This design was run with a modified .lib file in place of the original IHP SG13G2 PDK's. Gate delays, capacitances and power were changed (see the excerpt below), so these are not the results of the original IHP SG13G2. The PDK's .lef, .gds and wire RC files are unchanged.

## src/rtl/piso_pkg.sv

```systemverilog
// piso_pkg: shared FSM state type and default word width for the serializer
package piso_pkg;
  localparam int DEFAULT_WIDTH = 8;
  typedef enum logic [1:0] {IDLE, SHIFT, DONE} state_t;
endpackage

```

## src/rtl/piso_bit_cnt.sv

```systemverilog
// piso_bit_cnt: bit counter with sync clear, load-to-1, increment and clock enable
module piso_bit_cnt #(
  parameter int W = 4
) (
  input  logic         clk,
  input  logic         reset,
  input  logic         en,
  input  logic         clr,
  input  logic         load,
  input  logic         inc,
  output logic [W-1:0] cnt
);
  logic [W-1:0] cnt_d, cnt_q;
  always_comb cnt_d = !en ? cnt_q : clr ? '0 : load ? W'(1) : inc ? cnt_q + W'(1) : cnt_q;
  always_ff @(posedge clk) begin
    if (reset) cnt_q <= '0;
    else cnt_q <= cnt_d;
  end
  assign cnt = cnt_q;
endmodule

```

## src/rtl/piso_tx.sv

```systemverilog
// piso_tx: parallel-in serial-out transmitter, MSB first, with registered valid and done
module piso_tx
  import piso_pkg::*;
#(
  parameter int WIDTH = DEFAULT_WIDTH
) (
  input  logic             clk,
  input  logic             reset,
  input  logic             en,
  input  logic             start,
  input  logic [WIDTH-1:0] din,
  output logic             ready,
  output logic             sout,
  output logic             sout_valid,
  output logic             done
);
  localparam int CW = $clog2(WIDTH + 1);
  state_t           state_d, state_q;
  logic [WIDTH-1:0] shreg_d, shreg_q;
  logic             sout_d, sout_q, sout_valid_d, sout_valid_q, done_d, done_q;
  logic             cnt_clr, cnt_load, cnt_inc;
  logic [CW-1:0]    cnt;
  piso_bit_cnt #(.W(CW)) u_cnt (
    .clk   (clk),
    .reset (reset),
    .en    (en),
    .clr   (cnt_clr),
    .load  (cnt_load),
    .inc   (cnt_inc),
    .cnt   (cnt)
  );
  always_comb begin
    state_d      = state_q;
    shreg_d      = shreg_q;
    sout_d       = sout_q;
    sout_valid_d = sout_valid_q;
    done_d       = done_q;
    cnt_clr      = 1'b0;
    cnt_load     = 1'b0;
    cnt_inc      = 1'b0;
    if (en) begin
      case (state_q)
        IDLE: if (start) begin
          state_d      = SHIFT;
          sout_d       = din[WIDTH-1];
          sout_valid_d = 1'b1;
          shreg_d      = {din[WIDTH-2:0], 1'b0};
          cnt_load     = 1'b1;
        end
        SHIFT: if (cnt == CW'(WIDTH)) begin
          state_d      = DONE;
          sout_d       = 1'b0;
          sout_valid_d = 1'b0;
          done_d       = 1'b1;
          cnt_clr      = 1'b1;
        end else begin
          sout_d  = shreg_q[WIDTH-1];
          shreg_d = {shreg_q[WIDTH-2:0], 1'b0};
          cnt_inc = 1'b1;
        end
        DONE: begin
          state_d = IDLE;
          done_d  = 1'b0;
        end
        default: state_d = IDLE;
      endcase
    end
  end
  always_ff @(posedge clk) begin
    if (reset) begin
      state_q      <= IDLE;
      shreg_q      <= '0;
      sout_q       <= 1'b0;
      sout_valid_q <= 1'b0;
      done_q       <= 1'b0;
    end else begin
      state_q      <= state_d;
      shreg_q      <= shreg_d;
      sout_q       <= sout_d;
      sout_valid_q <= sout_valid_d;
      done_q       <= done_d;
    end
  end
  assign ready      = (state_q == IDLE);
  assign sout       = sout_q;
  assign sout_valid = sout_valid_q;
  assign done       = done_q;
endmodule

```

## config.mk

```make
export PLATFORM = ihp-sg13g2
export DESIGN_NAME = piso_tx
export DESIGN_NICKNAME = d
export VERILOG_FILES = /design/src/rtl/piso_pkg.sv /design/src/rtl/piso_bit_cnt.sv /design/src/rtl/piso_tx.sv
export SDC_FILE = /design/constraint.sdc
export NUM_CORES = 1
export LEC_CHECK = 0
export BUFFER_PORTS_ARGS = -buffer_cell sg13g2_buf_2
export CORE_UTILIZATION = 25
export DETAILED_ROUTE_END_ITERATION = 16
export LIB_FILES = /design/modified/sg13g2_stdcell_typ_1p20V_25C.lib
export PLACE_DENSITY = 0.46
export SETUP_SLACK_MARGIN = 0.3
export SYNTH_ARGS = -nofsm -noshare
export SYNTH_HDL_FRONTEND = slang
export SYNTH_SLANG_ARGS = --single-unit
```

## constraint.sdc

```tcl
create_clock -name clk -period 4.01 [get_ports clk]
set_input_delay 0.802 -clock clk [delete_from_list [all_inputs] [get_ports clk]]
set_output_delay 0.802 -clock clk [all_outputs]
set_load 0.02 [all_outputs]
```

## ihp-sg13g2_excerpts/config.mk

```make
# Excerpt of ihp-sg13g2/config.mk
# A value set with ?= is a default, which the design's own settings replace.
export DONT_USE_CELLS += \
sg13g2_lgcp_1 \
sg13g2_sighold \
sg13g2_slgcp_1 \
sg13g2_dfrbp_2
export IO_PLACER_V ?= Metal2
export IO_PLACER_H ?= Metal3
export MIN_ROUTING_LAYER    ?= Metal2
export MAX_ROUTING_LAYER    ?= Metal5
```

## ihp-sg13g2_excerpts/tech.lef

```lef
# Excerpt of ihp-sg13g2/lef/sg13g2_tech.lef
LAYER Metal1
  TYPE ROUTING ;
  DIRECTION HORIZONTAL ;
  PITCH 0.42 ;
  WIDTH 0.16 ;
END Metal1
LAYER Metal2
  TYPE ROUTING ;
  DIRECTION VERTICAL ;
  PITCH 0.48 ;
  WIDTH 0.20 ;
END Metal2
LAYER Metal3
  TYPE ROUTING ;
  DIRECTION HORIZONTAL ;
  PITCH 0.42 ;
  WIDTH 0.20 ;
END Metal3
LAYER Metal4
  TYPE ROUTING ;
  DIRECTION VERTICAL ;
  PITCH 0.48 ;
  WIDTH 0.20 ;
END Metal4
LAYER Metal5
  TYPE ROUTING ;
  DIRECTION HORIZONTAL ;
  PITCH 0.42 ;
  WIDTH 0.20 ;
END Metal5
# Excerpt of ihp-sg13g2/lef/sg13g2_stdcell.lef
SITE CoreSite
  CLASS CORE ;
  SIZE 0.48 BY 3.78 ;
END CoreSite
```

## ihp-sg13g2_excerpts/setRC.tcl

```tcl
# Excerpt of ihp-sg13g2/setRC.tcl
# kohm/um and pF/um, for estimates until the routed wires are extracted.
set_layer_rc -layer Metal2 -resistance 2.53519E-03 -capacitance 1.69121E-04
set_layer_rc -layer Metal3 -resistance 1.54329E-03 -capacitance 1.82832E-04
set_layer_rc -layer Metal4 -resistance 6.31424E-04 -capacitance 1.66454E-04
set_layer_rc -layer Metal5 -resistance 6.84051E-04 -capacitance 8.57431E-05
set_wire_rc -signal -resistance 2.07259E-03 -capacitance 1.73072E-04
set_wire_rc -clock -resistance 2.48603E-03 -capacitance 1.44812E-04
```

## ihp-sg13g2_excerpts/modified/cells.lib

```liberty
/* modified .lib: these are not the original PDK's values */
/* Excerpt of the modified library that the flow read. It holds, for a selection of cell families,
   the type with the most instances after synthesis (run 1). It also covers part of the worst setup
   path after layout (run 1). Delay tables are given for some arcs of that path, cut to the rows and
   columns near its slews and loads. Of an arc's conditions, only those that set its delay on the
   path are kept. Further tables are examples, with their first few index points only. Everything
   else is left out. */
/* /design/modified/sg13g2_stdcell_typ_1p20V_25C.lib (modified) */
library (sg13g2_stdcell_typ_1p20V_25C) {
  delay_model : table_lookup;
  capacitive_load_unit (1,pf);
  leakage_power_unit : "1pW";
  time_unit : "1ns";
  voltage_unit : "1V";
  nom_voltage : 1.2;
  power_lut_template (POWER_7x7ds1) {
    variable_1 : input_transition_time;
    variable_2 : total_output_net_capacitance;
  }
  lu_table_template (TIMING_DELAY_7x7ds1) {
    variable_1 : input_net_transition;
    variable_2 : total_output_net_capacitance;
  }
  power_lut_template (passive_POWER_7x1ds1) {
    variable_1 : input_transition_time;
  }
  cell (sg13g2_a21oi_1) {
    area : 9.072;
    cell_leakage_power : 160.268;
    pin (Y) {
      direction : "output";
      function : "!((A1*A2)+B1)";
      timing () {
        related_pin : "A1";
        timing_sense : negative_unate;
        timing_type : combinational;
        cell_rise (TIMING_DELAY_7x7ds1) {
          index_1 ("0.0186, 0.0966, 0.174");
          index_2 ("0.001, 0.0234");
          values ( \
            "0.041281, 0.157259", \
            "0.0639301, 0.185823", \
            "0.0763282, 0.209838" \
          );
        }
      }
      internal_power () {
        related_pin : "B1";
        rise_power (POWER_7x7ds1) {
          index_1 ("0.0186, 0.0966");
          index_2 ("0.001, 0.0234, 0.039");
          values ( \
            "0.00156539, 0.00187772, 0.00184891", \
            "0.0015239, 0.00170401, 0.00173753" \
          );
        }
      }
    }
    pin (A1) {
      direction : "input";
      capacitance : 0.00385782;
    }
    pin (A2) {
      direction : "input";
      capacitance : 0.00390335;
    }
    pin (B1) {
      direction : "input";
      capacitance : 0.00368421;
    }
  }
  cell (sg13g2_and3_1) {
    area : 12.7008;
    cell_leakage_power : 136.396;
    pin (X) {
      direction : "output";
      function : "(A*B*C)";
      timing () {
        related_pin : "A";
        timing_sense : positive_unate;
        timing_type : combinational;
        cell_rise (TIMING_DELAY_7x7ds1) {
          index_1 ("0.0186, 0.0966, 0.174");
          index_2 ("0.001, 0.0234, 0.039");
          values ( \
            "0.120467, 0.221781, 0.280691", \
            "0.163078, 0.265076, 0.324372", \
            "0.194098, 0.298153, 0.357478" \
          );
        }
      }
    }
    pin (A) {
      direction : "input";
      capacitance : 0.00352465;
    }
    pin (B) {
      direction : "input";
      capacitance : 0.00349503;
    }
    pin (C) {
      direction : "input";
      capacitance : 0.00350625;
    }
  }
  cell (sg13g2_buf_1) {
    area : 7.2576;
    cell_leakage_power : 102.595;
    pin (X) {
      direction : "output";
      function : "A";
      timing () {
        related_pin : "A";
        timing_sense : positive_unate;
        timing_type : combinational;
        cell_rise (TIMING_DELAY_7x7ds1) {
          index_1 ("0.0186, 0.0966, 0.174");
          index_2 ("0.001, 0.0234, 0.039");
          values ( \
            "0.0730603, 0.169513, 0.23357", \
            "0.121972, 0.219365, 0.283526", \
            "0.152568, 0.251045, 0.315084" \
          );
        }
      }
    }
    pin (A) {
      direction : "input";
      capacitance : 0.002535;
    }
  }
  cell (sg13g2_dfrbpq_1) {
    area : 48.9888;
    cell_leakage_power : 561.568;
    pin (Q) {
      direction : "output";
      function : "IQ";
      timing () {
        related_pin : "CLK";
        timing_sense : non_unate;
        timing_type : rising_edge;
        cell_fall (TIMING_DELAY_7x7ds1) {
          index_1 ("0.0186, 0.0966, 0.174");
          index_2 ("0.001, 0.0234, 0.039");
          values ( \
            "0.203656, 0.276036, 0.321725", \
            "0.2533, 0.325846, 0.371716", \
            "0.286674, 0.359181, 0.405001" \
          );
        }
      }
    }
    pin (CLK) {
      direction : "input";
      capacitance : 0.00254811;
      internal_power () {
        rise_power (passive_POWER_7x1ds1) {
          index_1 ("0.0186, 0.0966, 0.174");
          values ( \
            "0.0115991, 0.0111935, 0.0112212" \
          );
        }
      }
    }
    pin (D) {
      direction : "input";
      capacitance : 0.00130605;
    }
    pin (RESET_B) {
      direction : "input";
      capacitance : 0.00467973;
    }
    ff (IQ,IQN) {
      clear : "RESET_B'";
      clocked_on : "CLK";
      next_state : "D";
    }
  }
  cell (sg13g2_inv_1) {
    area : 5.4432;
    cell_leakage_power : 59.853;
    pin (Y) {
      direction : "output";
      function : "!(A)";
    }
    pin (A) {
      direction : "input";
      capacitance : 0.00381371;
    }
  }
  cell (sg13g2_inv_2) {
    area : 7.2576;
    pin (Y) {
      direction : "output";
      function : "!(A)";
      timing () {
        related_pin : "A";
        timing_sense : negative_unate;
        timing_type : combinational;
        cell_rise (TIMING_DELAY_7x7ds1) {
          index_1 ("0.0966, 0.174");
          index_2 ("0.001, 0.0468");
          values ( \
            "0.0467923, 0.176135", \
            "0.0574438, 0.222546" \
          );
        }
      }
    }
    pin (A) {
      direction : "input";
      capacitance : 0.00754759;
    }
  }
  cell (sg13g2_mux2_1) {
    area : 18.144;
    cell_leakage_power : 251.266;
    pin (X) {
      direction : "output";
      function : "(!S*A0)+(S*A1)";
      timing () {
        related_pin : "S";
        timing_sense : negative_unate;
        timing_type : combinational;
        when : "(A0 * !A1)";
        cell_fall (TIMING_DELAY_7x7ds1) {
          index_1 ("0.3294, 0.6408, 1.263");
          index_2 ("0.001, 0.0234");
          values ( \
            "0.259587, 0.336125", \
            "0.311364, 0.38793", \
            "0.383076, 0.460475" \
          );
        }
      }
      internal_power () {
        related_pin : "S";
        rise_power (POWER_7x7ds1) {
          index_1 ("0.0186, 0.0966, 0.174");
          index_2 ("0.001, 0.0234, 0.039");
          values ( \
            "0.00953061, 0.00993024, 0.00995911", \
            "0.0094347, 0.00981407, 0.00987539", \
            "0.00940194, 0.00970697, 0.00977165" \
          );
        }
      }
    }
    pin (A0) {
      direction : "input";
      capacitance : 0.00255811;
    }
    pin (A1) {
      direction : "input";
      capacitance : 0.00265384;
    }
    pin (S) {
      direction : "input";
      capacitance : 0.00464629;
    }
  }
  cell (sg13g2_nand2_1) {
    area : 7.2576;
    cell_leakage_power : 66.6214;
    pin (Y) {
      direction : "output";
      function : "!(A*B)";
    }
    pin (A) {
      direction : "input";
      capacitance : 0.00308795;
    }
    pin (B) {
      direction : "input";
      capacitance : 0.00318659;
    }
  }
  cell (sg13g2_nand4_1) {
    area : 10.8864;
    pin (Y) {
      direction : "output";
      function : "!(A*B*C*D)";
      timing () {
        related_pin : "C";
        timing_sense : negative_unate;
        timing_type : combinational;
        cell_fall (TIMING_DELAY_7x7ds1) {
          index_1 ("0.0186, 0.0966");
          index_2 ("0.0234, 0.039, 0.0648");
          values ( \
            "0.228831, 0.337863, 0.517889", \
            "0.255521, 0.364923, 0.545464" \
          );
        }
      }
    }
    pin (A) {
      direction : "input";
      capacitance : 0.003072;
    }
    pin (B) {
      direction : "input";
      capacitance : 0.00322106;
    }
    pin (C) {
      direction : "input";
      capacitance : 0.0032411;
    }
    pin (D) {
      direction : "input";
      capacitance : 0.00320929;
    }
  }
  cell (sg13g2_nor2b_1) {
    area : 9.072;
    cell_leakage_power : 89.878;
    pin (Y) {
      direction : "output";
      function : "!(A+!B_N)";
      timing () {
        related_pin : "A";
        timing_sense : negative_unate;
        timing_type : combinational;
        cell_rise (TIMING_DELAY_7x7ds1) {
          index_1 ("0.0186, 0.0966");
          index_2 ("0.001, 0.0234, 0.039");
          values ( \
            "0.0377945, 0.179854, 0.276334", \
            "0.0623319, 0.217595, 0.314198" \
          );
        }
      }
    }
    pin (A) {
      direction : "input";
      capacitance : 0.00339124;
    }
    pin (B_N) {
      direction : "input";
      capacitance : 0.00262848;
    }
  }
  cell (sg13g2_o21ai_1) {
    area : 9.072;
    cell_leakage_power : 96.2464;
    pin (Y) {
      direction : "output";
      function : "!((A1+A2)*B1)";
      timing () {
        related_pin : "A2";
        timing_sense : negative_unate;
        timing_type : combinational;
        cell_rise (TIMING_DELAY_7x7ds1) {
          index_1 ("0.174, 0.3294, 0.6408");
          index_2 ("0.039, 0.0648");
          values ( \
            "0.612183, 0.887353", \
            "0.722343, 1.00132", \
            "0.915125, 1.22055" \
          );
        }
      }
    }
    pin (A1) {
      direction : "input";
      capacitance : 0.00330412;
    }
    pin (A2) {
      direction : "input";
      capacitance : 0.00327379;
    }
    pin (B1) {
      direction : "input";
      capacitance : 0.00314544;
    }
  }
  cell (sg13g2_or2_1) {
    area : 9.072;
    cell_leakage_power : 99.9586;
    pin (X) {
      direction : "output";
      function : "(A+B)";
      timing () {
        related_pin : "A";
        timing_sense : positive_unate;
        timing_type : combinational;
        cell_rise (TIMING_DELAY_7x7ds1) {
          index_1 ("0.0186, 0.0966, 0.174");
          index_2 ("0.001, 0.0234, 0.039");
          values ( \
            "0.0687674, 0.149256, 0.202244", \
            "0.114107, 0.195234, 0.248287", \
            "0.143346, 0.225534, 0.278537" \
          );
        }
      }
    }
    pin (A) {
      direction : "input";
      capacitance : 0.00288844;
    }
    pin (B) {
      direction : "input";
      capacitance : 0.00268763;
    }
  }
  cell (sg13g2_tiehi) {
    area : 7.2576;
    cell_leakage_power : 47.6142;
    pin (L_HI) {
      direction : "output";
      function : "1";
    }
  }
  cell (sg13g2_xnor2_1) {
    area : 14.5152;
    cell_leakage_power : 218.139;
    pin (Y) {
      direction : "output";
      function : "!(A^B)";
      timing () {
        related_pin : "A";
        timing_sense : non_unate;
        timing_type : combinational;
        cell_rise (TIMING_DELAY_7x7ds1) {
          index_1 ("0.0186, 0.0966");
          index_2 ("0.001, 0.0234, 0.039");
          values ( \
            "0.0440608, 0.150996, 0.223841", \
            "0.0663696, 0.177052, 0.250192" \
          );
        }
      }
    }
    pin (A) {
      direction : "input";
      capacitance : 0.00601532;
    }
    pin (B) {
      direction : "input";
      capacitance : 0.00544449;
    }
  }
}
```

(results with the modified .lib)
Word level (Yosys, flattened, before mapping)
Index checks and enable logic that the tools add are counted.
{"block": "word_totals", "out_inout_bits": 4, "ff_bits": 17, "word_cells": 49}
{"block": "classes", "add_sub_neg": 1, "muxes": 26, "reduce_logical": 10, "eq_ne": 6}
{"cell": "$mux 8", "count": 2}
{"cell": "$pmux 8 s2", "count": 1}
{"cell": "$mux 1", "count": 14}
{"cell": "$mux 4", "count": 3}
{"cell": "$reduce_and 3->1", "count": 3}
{"cell": "$reduce_and 4->1", "count": 2}
{"cell": "$ne 2x2->1 const B", "count": 3}
{"cell": "$pmux 1 s2", "count": 3}
{"cell": "$add 4x1->4 const B", "count": 1}
{"cell": "$eq 4x4->1 const B", "count": 1}
{"cell": "$mux 2", "count": 2}
{"cell": "$pmux 2 s2", "count": 1}
{"cell": "$reduce_bool 2->1", "count": 2}
{"cell": "$reduce_bool 3->1", "count": 1}
{"cell": "$eq 2x1->1 const B", "count": 1}
{"cell": "$eq 2x2->1 const B", "count": 1}
{"cell": "$logic_not 2->1", "count": 1}
{"cell": "$reduce_and 2->1", "count": 1}

Logic depth before layout (Yosys ltp)
Gate-level depths: netlist (run 1).
{"block": "depth", "ltp_word": 7, "depth_mapped": 5}

By module
From an unflattened synthesis (run 1), not the netlist that was laid out.
{"block": "hier_totals", "cells_unflattened": 99, "area_unflattened_um2": 1627.5}
{"mod": "piso_tx", "cells_per_inst": 74, "area_per_inst_um2": 1215.6, "seq_area_each_um2": 587.9, "n_inst": 1}
{"mod": "piso_bit_cnt", "cells_per_inst": 25, "area_per_inst_um2": 411.9, "seq_area_each_um2": 196.0, "n_inst": 1}

Worst setup path before layout (run 1)
Ideal clock, no wire load.
{"block": "synth_path", "kind": "input to register", "start": "input port start", "end": "register shreg_q[1]", "required_ps": 3847, "slack_ps": 2367, "arrival_ps": 1480, "stages": 5, "path_buffers": 1, "path_cell_list": "nor2_1 > nor2_1 > o21ai_1 > buf_4 > mux2_1"}
{"block": "synth_between", "elab_chain_cells": 2}
{"element": "from (decl)", "line": "piso_tx.sv:10", "text": "input logic start,"}
{"element": "$ne 2x2->1 (no source line)"}
{"element": "$reduce_and 4->1 (no source line)"}
{"element": "to (signal assigned)", "line": "piso_tx.sv:78", "text": "shreg_q <= shreg_d;"}
{"element": "to (decl)", "line": "piso_tx.sv:19", "text": "logic [WIDTH-1:0] shreg_d, shreg_q;"}
Every way passes these cells.
A chain may end at the register's enable or synchronous reset.

Final worst setup path (run 1)
{"block": "layout_path", "start": "register u_cnt.cnt_q[0], in the netlist u_cnt.cnt[0]", "end": "register shreg_q[1]"}
{"block": "layout_between", "elab_chain_cells": 3}
{"element": "from (decl)", "line": "piso_bit_cnt.sv:13", "text": "logic [W-1:0] cnt_d, cnt_q;"}
{"element": "from (signal assigned)", "line": "piso_bit_cnt.sv:17", "text": "else cnt_q <= cnt_d;"}
{"element": "$eq 4x4->1", "line": "piso_tx.sv:50", "text": "SHIFT: if (cnt == CW'(WIDTH)) begin"}
{"element": "$ne 2x2->1 (no source line)"}
{"element": "$reduce_and 4->1 (no source line)"}
Every way passes these cells.

Use of the excerpt's cells after synthesis (run 1)
{"cell": "dfrbpq_1", "count": 16, "area_um2": 783.8}
{"cell": "a21oi_1", "count": 16, "area_um2": 145.2}
{"cell": "nand2_1", "count": 15, "area_um2": 108.9}
{"cell": "nor2b_1", "count": 10, "area_um2": 90.7}
{"cell": "mux2_1", "count": 8, "area_um2": 145.2}
{"cell": "inv_1", "count": 5, "area_um2": 27.2}
{"cell": "o21ai_1", "count": 3, "area_um2": 27.2}
{"cell": "buf_1", "count": 3, "area_um2": 21.8}
{"cell": "inv_2", "count": 2, "area_um2": 14.5}
{"cell": "xnor2_1", "count": 1, "area_um2": 14.5}
{"cell": "and3_1", "count": 1, "area_um2": 12.7}
{"cell": "nand4_1", "count": 1, "area_um2": 10.9}
{"cell": "or2_1", "count": 1, "area_um2": 9.1}
{"cell": "tiehi", "count": 1, "area_um2": 7.3}
{"cell": "types not in the excerpt (10)", "count": 21, "area_um2": 208.7}
{"cell": "total", "count": 104, "area_um2": 1627.5}

Cell delays on the worst setup path of the routed design (run 1)
Loads are pin plus wire capacitance. Wire resistance can move a delay away from a plain table lookup.
{"block": "layout_path_start", "kind": "register to register", "launch_clock_arrival_ns": 0.2837}
{"cell": "dfrbpq_1", "arc": "CLK->Q", "edges": "rise->fall", "input_wire_delay_ns": 0.0000, "in_slew_ns": 0.0538, "load_cap_pF": 0.0268, "arc_delay_ns": 0.3082}
{"cell": "inv_2", "arc": "A->Y", "edges": "fall->rise", "input_wire_delay_ns": 0.0005, "in_slew_ns": 0.1160, "load_cap_pF": 0.0042, "arc_delay_ns": 0.0593}
{"cell": "nand4_1", "arc": "C->Y", "edges": "rise->fall", "input_wire_delay_ns": 0.0000, "in_slew_ns": 0.0465, "load_cap_pF": 0.0291, "arc_delay_ns": 0.2781}
{"cell": "o21ai_1", "arc": "A2->Y", "edges": "fall->rise", "input_wire_delay_ns": 0.0005, "in_slew_ns": 0.3020, "load_cap_pF": 0.0524, "arc_delay_ns": 0.8470}
{"cell": "mux2_1", "arc": "S->X", "edges": "rise->fall", "input_wire_delay_ns": 0.0011, "in_slew_ns": 0.8443, "load_cap_pF": 0.0041, "arc_delay_ns": 0.3455}
{"block": "layout_capture", "arrival_ns": 2.1239, "required_ns": 4.1429, "slack_ns": 2.0190}

(results with the modified .lib)
==> results by group, run 1 <==
Run status
  • Status: finished clean

Cells and area
  • Layout area overhead: 19.1%
  • Number of diodes: 0
  • Share of cells above drive strength 1: 0.165
  • Final Util: 0.320
  • Fill cell count: 433
  • Commonest cells after routing, fill and taps aside: a21oi_1, dfrbpq_1, tiehi
  • Nets@finish: 153

Clock network
  • TritonCTS clock tree: done
  • Clock root cell: buf_4
  • TritonCTS buffer count: 5
  • CTS resizes: 0
  • Clk sink count: 16
  • Hold_buf cts: 0
  • Clock latency on the worst-skew pair: 0.29 ns
  • Max Buffers Root-to-Sink: 2
  • CTS H-Tree Depth: 2
  • CTS clk-pin slew, worst paths: 0.06 ns
  • Setup Fix Bufs, Post-CTS: 0

Global routing
  • Overall Global Routing Usage: 0.0295
  • Grt total ovfl: 0
  • First-pass GRT wire length: 4340 um
  • Largest net degree at the start of global routing: 9
  • Initial antenna violation count: 0
  • Vias in the first global route: 754

Min path
  • Hold path start: shreg_q[7]$_SDFFE_PP0P_
  • Hold Path Cell Cnt: 2
  • Worst hold-check path type: register to register
  • Hold Crit Endpoint: sout$_SDFFE_PP0P_

STA
  • Layout Skew: 0.00726 ns
  • Fmax: 502 MHz
  • Final worst setup slack: 2.02 ns
  • Slew Limit Fails: 0
  • Final Hold Slack: 0.382 ns
  • Final-report hold violation count: 0
  • Max-fanout violation count: 0
  • RSZ-0062 raised after global routing: false
  • Tmin final: 1.99 ns
  • Period utilization: 0.497
  • Worst-margin pin slew: 0.844 ns
  • Final setup violation count: 0
  • Fin Setup TNS: 0 ns
  • Rel. slew slack: 0.663

Die
  • Core area: 6060 um^2
  • # Taps: 0
  • I/O pins: 16
  • Num rows: 20
  • Die area: 13,400 um^2
  • Die Height: 116 um
  • Initial Utilization: 0.269
  • Die width: 116 um

Routing
  • Wire length on Metal2: 1500 um
  • Residual DRC: 0
  • Routed vias: 715
  • Via-per-instance ratio: 5.14
  • Drt first pass iters: 4
  • Top sig layer: Metal4
  • Drt total wl: 2680 um
  • Metal4 wire len: 3 um
  • Routed Metal3 length: 1180 um
  • Drt wl/cell: 19.3 um
  • Initial drt markers: 45
  • Post-DRT Antenna Nets: 0

Critical path
  • WP data required: 4.14 ns
  • R2R Path Start: u_cnt.cnt[0]$_SDFFE_PP0P_
  • CP startpoint: u_cnt.cnt[0]$_SDFFE_PP0P_
  • Reg2reg end: shreg_q[1]$_SDFFE_PP0P_
  • Crit path DAT: 2.12 ns
  • Buffers and inverters on the worst path: 1
  • Startpoint types: register
  • Critical Path Sink Type: register
  • Worst R2R Path Depth: 4
  • Crit path max-delay family: compound AO/OA/AOI/OAI gates
  • Max incr delay on CP: 0.85 ns
  • Cell count along the critical path: 4
  • Slowest-stage cell, CP: o21ai_1
  • Worst Path Max Fanout: 8
  • Critical path class: register to register
  • Worst reg-to-reg setup slack: 2.02 ns
  • Cell Chain, Critical Path: inv_2 -> nand4_1 -> o21ai_1 -> mux2_1

Pwr
  • Cell area power density: 172 nW/um^2
  • Max IR drop VDD: 1110 uV
  • Pleak: 216 nW

Synthesis
  • Yosys reg bits: 16
  • Share of the synthesized area in the top cell type: 0.482
  • Syn Area/Cell: 15.6 um^2
  • Total of warnings raised by yosys: 1
  • Leading area contributor after synthesis: dfrbpq_1
  • Mapped Cells: 104
  • Distinct cells, synth: 24
  • Register area share after synthesis: 0.482
  • Cell Area, Synth: 1630 um^2
  • Synth area leaders: dfrbpq_1, a21oi_1, mux2_1

Placed design
  • Dpl ws: 1.86 ns
  • Hpwl dp: 2110 um
  • Routability cong.: 0.454
  • Port Buf Inserts: 15

Job
  • Max Cap Viol: 0
[layout make-up]
cell class | instances | area (um^2) | share of cell area
Clock buffer | 5 | 72.6 | 0.0375
Inverter | 8 | 59.9 | 0.0309
Multi-Input combinational cell | 75 | 740 | 0.382
Sequential cell | 16 | 784 | 0.404
Tie cell | 16 | 116 | 0.0599
Timing Repair Buffer | 19 | 165 | 0.0852
[synthesized netlist by cell type]
library cell / instances
and2_1: 1
nand2b_1: 4
a221oi_1: 1
a21oi_1: 16
inv_1: 5
or2_1: 1
buf_1: 3
nand4_1: 1
nor4_1: 1
mux2_1: 8
tiehi: 1
inv_8: 1
buf_4: 1
nor2b_1: 10
nand3_1: 2
o21ai_1: 3
and3_1: 1
nor2_1: 5
xor2_1: 1
nand2_1: 15
xnor2_1: 1
nor3_1: 4
dfrbpq_1: 16
inv_2: 2
[where the power goes]
part	internal [mW]	switching, mW
registers	0.235	0.00357
logic	0.0128	0.0170
clock network	0.0295	0.0353
[worst reg2reg max path, stage by stage (launching register included)]
cell and delay, ns:
dfrbpq_1 0.31, inv_2 0.06, nand4_1 0.28, o21ai_1 0.85
mux2_1 0.35
[layer usage]
metal	vias to the layer above	GRT usage
Metal1	415	-
Metal2	298	0.0749
Metal3	2	0.0467
Metal4	0	0
Metal5	-	0
[state kept, by name (all words and copies together), names as in the netlist]
signal,cells
done,1
shreg_q,7
sout_valid,1
state_q,2
sout,1
u_cnt.cnt,4
[stage by stage]
stage	power, mW	std cells	cell area, um^2
6_report	0.333	139	1940
5_1_grt	0.347	139	1940
4_1_cts	0.337	139	1940
3_5_place_dp	0.272	134	1870
3_3_place_gp	0.272	134	1870
2_1_floorplan	0.263	119	1740
[kinds of logic after synthesis]
family | count (synthesis) | share of synthesized area
muxes | 8 | 0.0892
other | 1 | 0.00446
and+or+nand+nor | 45 | 0.233
xor gates and xnor gates | 2 | 0.0178
DFF | 16 | 0.482
buffers and inverters | 12 | 0.0591
AOI/OAI and AO/OA | 20 | 0.115
[how the worst max path moves through the flow]
stage                                         end  slack [ns]
after detailed placement  shreg_q[5]$_SDFFE_PP0P_        1.86
after floorplan           shreg_q[1]$_SDFFE_PP0P_        2.37
after CTS                 shreg_q[1]$_SDFFE_PP0P_        2.01
after global routing      shreg_q[6]$_SDFFE_PP0P_        1.83
final                     shreg_q[1]$_SDFFE_PP0P_        2.02
after global placement    shreg_q[6]$_SDFFE_PP0P_        1.89
Note: power is estimated with default switching activity, not from simulation.
==> run 2: changes to the inputs <==
--- a/config.mk
+++ b/config.mk
@@ -9,7 +9,7 @@
 export CORE_UTILIZATION = 25
 export DETAILED_ROUTE_END_ITERATION = 16
 export LIB_FILES = /design/modified/sg13g2_stdcell_typ_1p20V_25C.lib
-export PLACE_DENSITY = 0.46
+export PLACE_DENSITY = 0.47
 export SETUP_SLACK_MARGIN = 0.3
 export SYNTH_ARGS = -nofsm -noshare
 export SYNTH_HDL_FRONTEND = slang
==> constraint.sdc (replaced) <==
create_clock -name clk -period 1.8 [get_ports clk]
set_input_delay 0.36 -clock clk [delete_from_list [all_inputs] [get_ports clk]]
set_output_delay 0.36 -clock clk [all_outputs]
set_load 0.02 [all_outputs]
(results with the modified .lib)
==> results by group, run 2 (same netlist as run 1, synthesis figures left out) <==
Routing
  • Initial drt markers: 40
  • Drt wl/cell: 19.5 um
  • Via-per-instance ratio: 5.28
  • Residual DRC: 0
  • Routed vias: 744
  • Drt total wl: 2750 um
  • Post-DRT Antenna Nets: 0
  • Drt first pass iters: 3

Clock network
  • TritonCTS clock tree: done
  • Clock latency on the worst-skew pair: 0.29 ns
  • Clk sink count: 16
  • TritonCTS buffer count: 5
  • CTS H-Tree Depth: 2
  • Clock root cell: buf_4
  • Max Buffers Root-to-Sink: 2
  • CTS clk-pin slew, worst paths: 0.05 ns

Critical path
  • Crit path DAT: 1.46 ns
  • WP data required: 1.94 ns
  • Max incr delay on CP: 0.31 ns
  • Slowest-stage cell, CP: dfrbpq_1
  • Critical Path Sink Type: register
  • Worst Path Max Fanout: 8
  • Startpoint types: register
  • Cell Chain, Critical Path: inv_2 -> nand4_1 -> o21ai_1 -> buf_4 -> mux2_1
  • Critical path class: register to register

STA
  • Slew Limit Fails: 0
  • Rel. slew slack: 0.833
  • RSZ-0062 raised after global routing: false
  • Final-report hold violation count: 0
  • Fmax: 755 MHz
  • Layout Skew: 0.00696 ns
  • Final setup violation count: 0
  • Worst-margin pin slew: 0.418 ns
  • Period utilization: 0.736
  • Max-fanout violation count: 0
  • Tmin final: 1.32 ns
  • Fin Setup TNS: 0 ns

Die
  • Die Height: 116 um
  • Die area: 13,400 um^2
  • Core area: 6060 um^2
  • Die width: 116 um
  • I/O pins: 16
  • Num rows: 20
  • Initial Utilization: 0.269
  • # Taps: 0

Min path
  • Worst hold-check path type: input pin to register

Placed design
  • Hpwl dp: 2110 um
  • Routability cong.: 0.467
  • Port Buf Inserts: 15

Run status
  • Status: finished clean

Cells and area
  • Max reg flops: 7
  • Number of diodes: 0
  • Final Util: 0.324
  • Share of cells above drive strength 1: 0.177
  • Fill cell count: 436
  • Register area: 786 um^2
  • Area taken by multi-input logic gates: 740 um^2
  • Layout area overhead: 20.5%
  • Commonest cells after routing, fill and taps aside: a21oi_1, tiehi, nand2_1, dfrbpq_1, buf_2
  • Nets@finish: 155
  • Biggest register: shreg_q

Pwr
  • Max IR drop VDD: 2310 uV
  • Pleak: 214 nW
  • Cell area power density: 380 nW/um^2

Global routing
  • Initial antenna violation count: 0
  • Grt total ovfl: 0
  • Overall Global Routing Usage: 0.0324
  • First-pass GRT wire length: 4790 um
  • Vias in the first global route: 852
  • Largest net degree at the start of global routing: 9

Job
  • Max Cap Viol: 0
-- run 2: cell count changes in the layout (fill, tap and decap cells not counted) --
cell / before / now
buf_1: 4 / 5
buf_4: 5 / 6
dfrbpq_1: 16 / 15
dfrbpq_2: 0 / 1
-- run 2: area by class of cell --
class	instances	area share
timing repair buffer	21	0.0953
multi-input combinational	75	0.377
tie	16	0.0592
inverter	8	0.0305
clock buffer	5	0.0370
sequential	16	0.401
-- run 2: layer usage --
layer	track usage	routed length (um)
Metal2	0.0767	1440
Metal3	0.0553	1300
Metal4	0	0
Metal5	0	0
-- run 2: path summary, 6_finish.rpt --
| check | depth (start not counted) | slack [ns] | start | to |
|---|---|---|---|---|
| max reg2reg | 5 | 0.48 | u_cnt.cnt[0]$_SDFFE_PP0P_ | shreg_q[7]$_SDFFE_PP0P_ |
| max | 5 | 0.48 | u_cnt.cnt[0]$_SDFFE_PP0P_ | shreg_q[7]$_SDFFE_PP0P_ |
| min reg2reg | 2 | 0.39 | shreg_q[7]$_SDFFE_PP0P_ | sout$_SDFFE_PP0P_ |
| min | 3 | 0.33 | din[7] | sout$_SDFFE_PP0P_ |
-- run 2: report_power, final --
part,internal [mW],switching (mW)
Clock,0.0658,0.0814
Combinational,0.0284,0.0386
Sequential,0.524,0.00778
Total,0.618,0.128
-- run 2: critical path: cells and delay by family, from the launching register on --
kind,cells,cell delay [ns]
buffers and inverters,2,0.33
AO/OA/AOI/OAI,1,0.20
flip-flops,1,0.31
multiplexers,1,0.21
AND/OR/NAND/NOR,1,0.13
-- run 2: timing repair --
action                     in CTS  in global routing
setup endpoints to repair       0                  7
gates resized for setup         0                  2
setup buffers                   0                  0
hold buffers                    0                  0
-- run 2: per-stage QoR --
step / cell area (um^2) / hold WS [ns] / power (mW) / cells / setup WS [ns]
floorplan: 1740 / 0.342 / 0.585 / 119 / 0.491
global placement: 1880 / 0.364 / 0.605 / 136 / 0.395
detailed placement: 1880 / 0.374 / 0.606 / 136 / 0.382
CTS: 1950 / 0.321 / 0.752 / 141 / 0.405
global route: 1960 / 0.330 / 0.780 / 141 / 0.375
finish: 1960 / 0.329 / 0.746 / 141 / 0.476
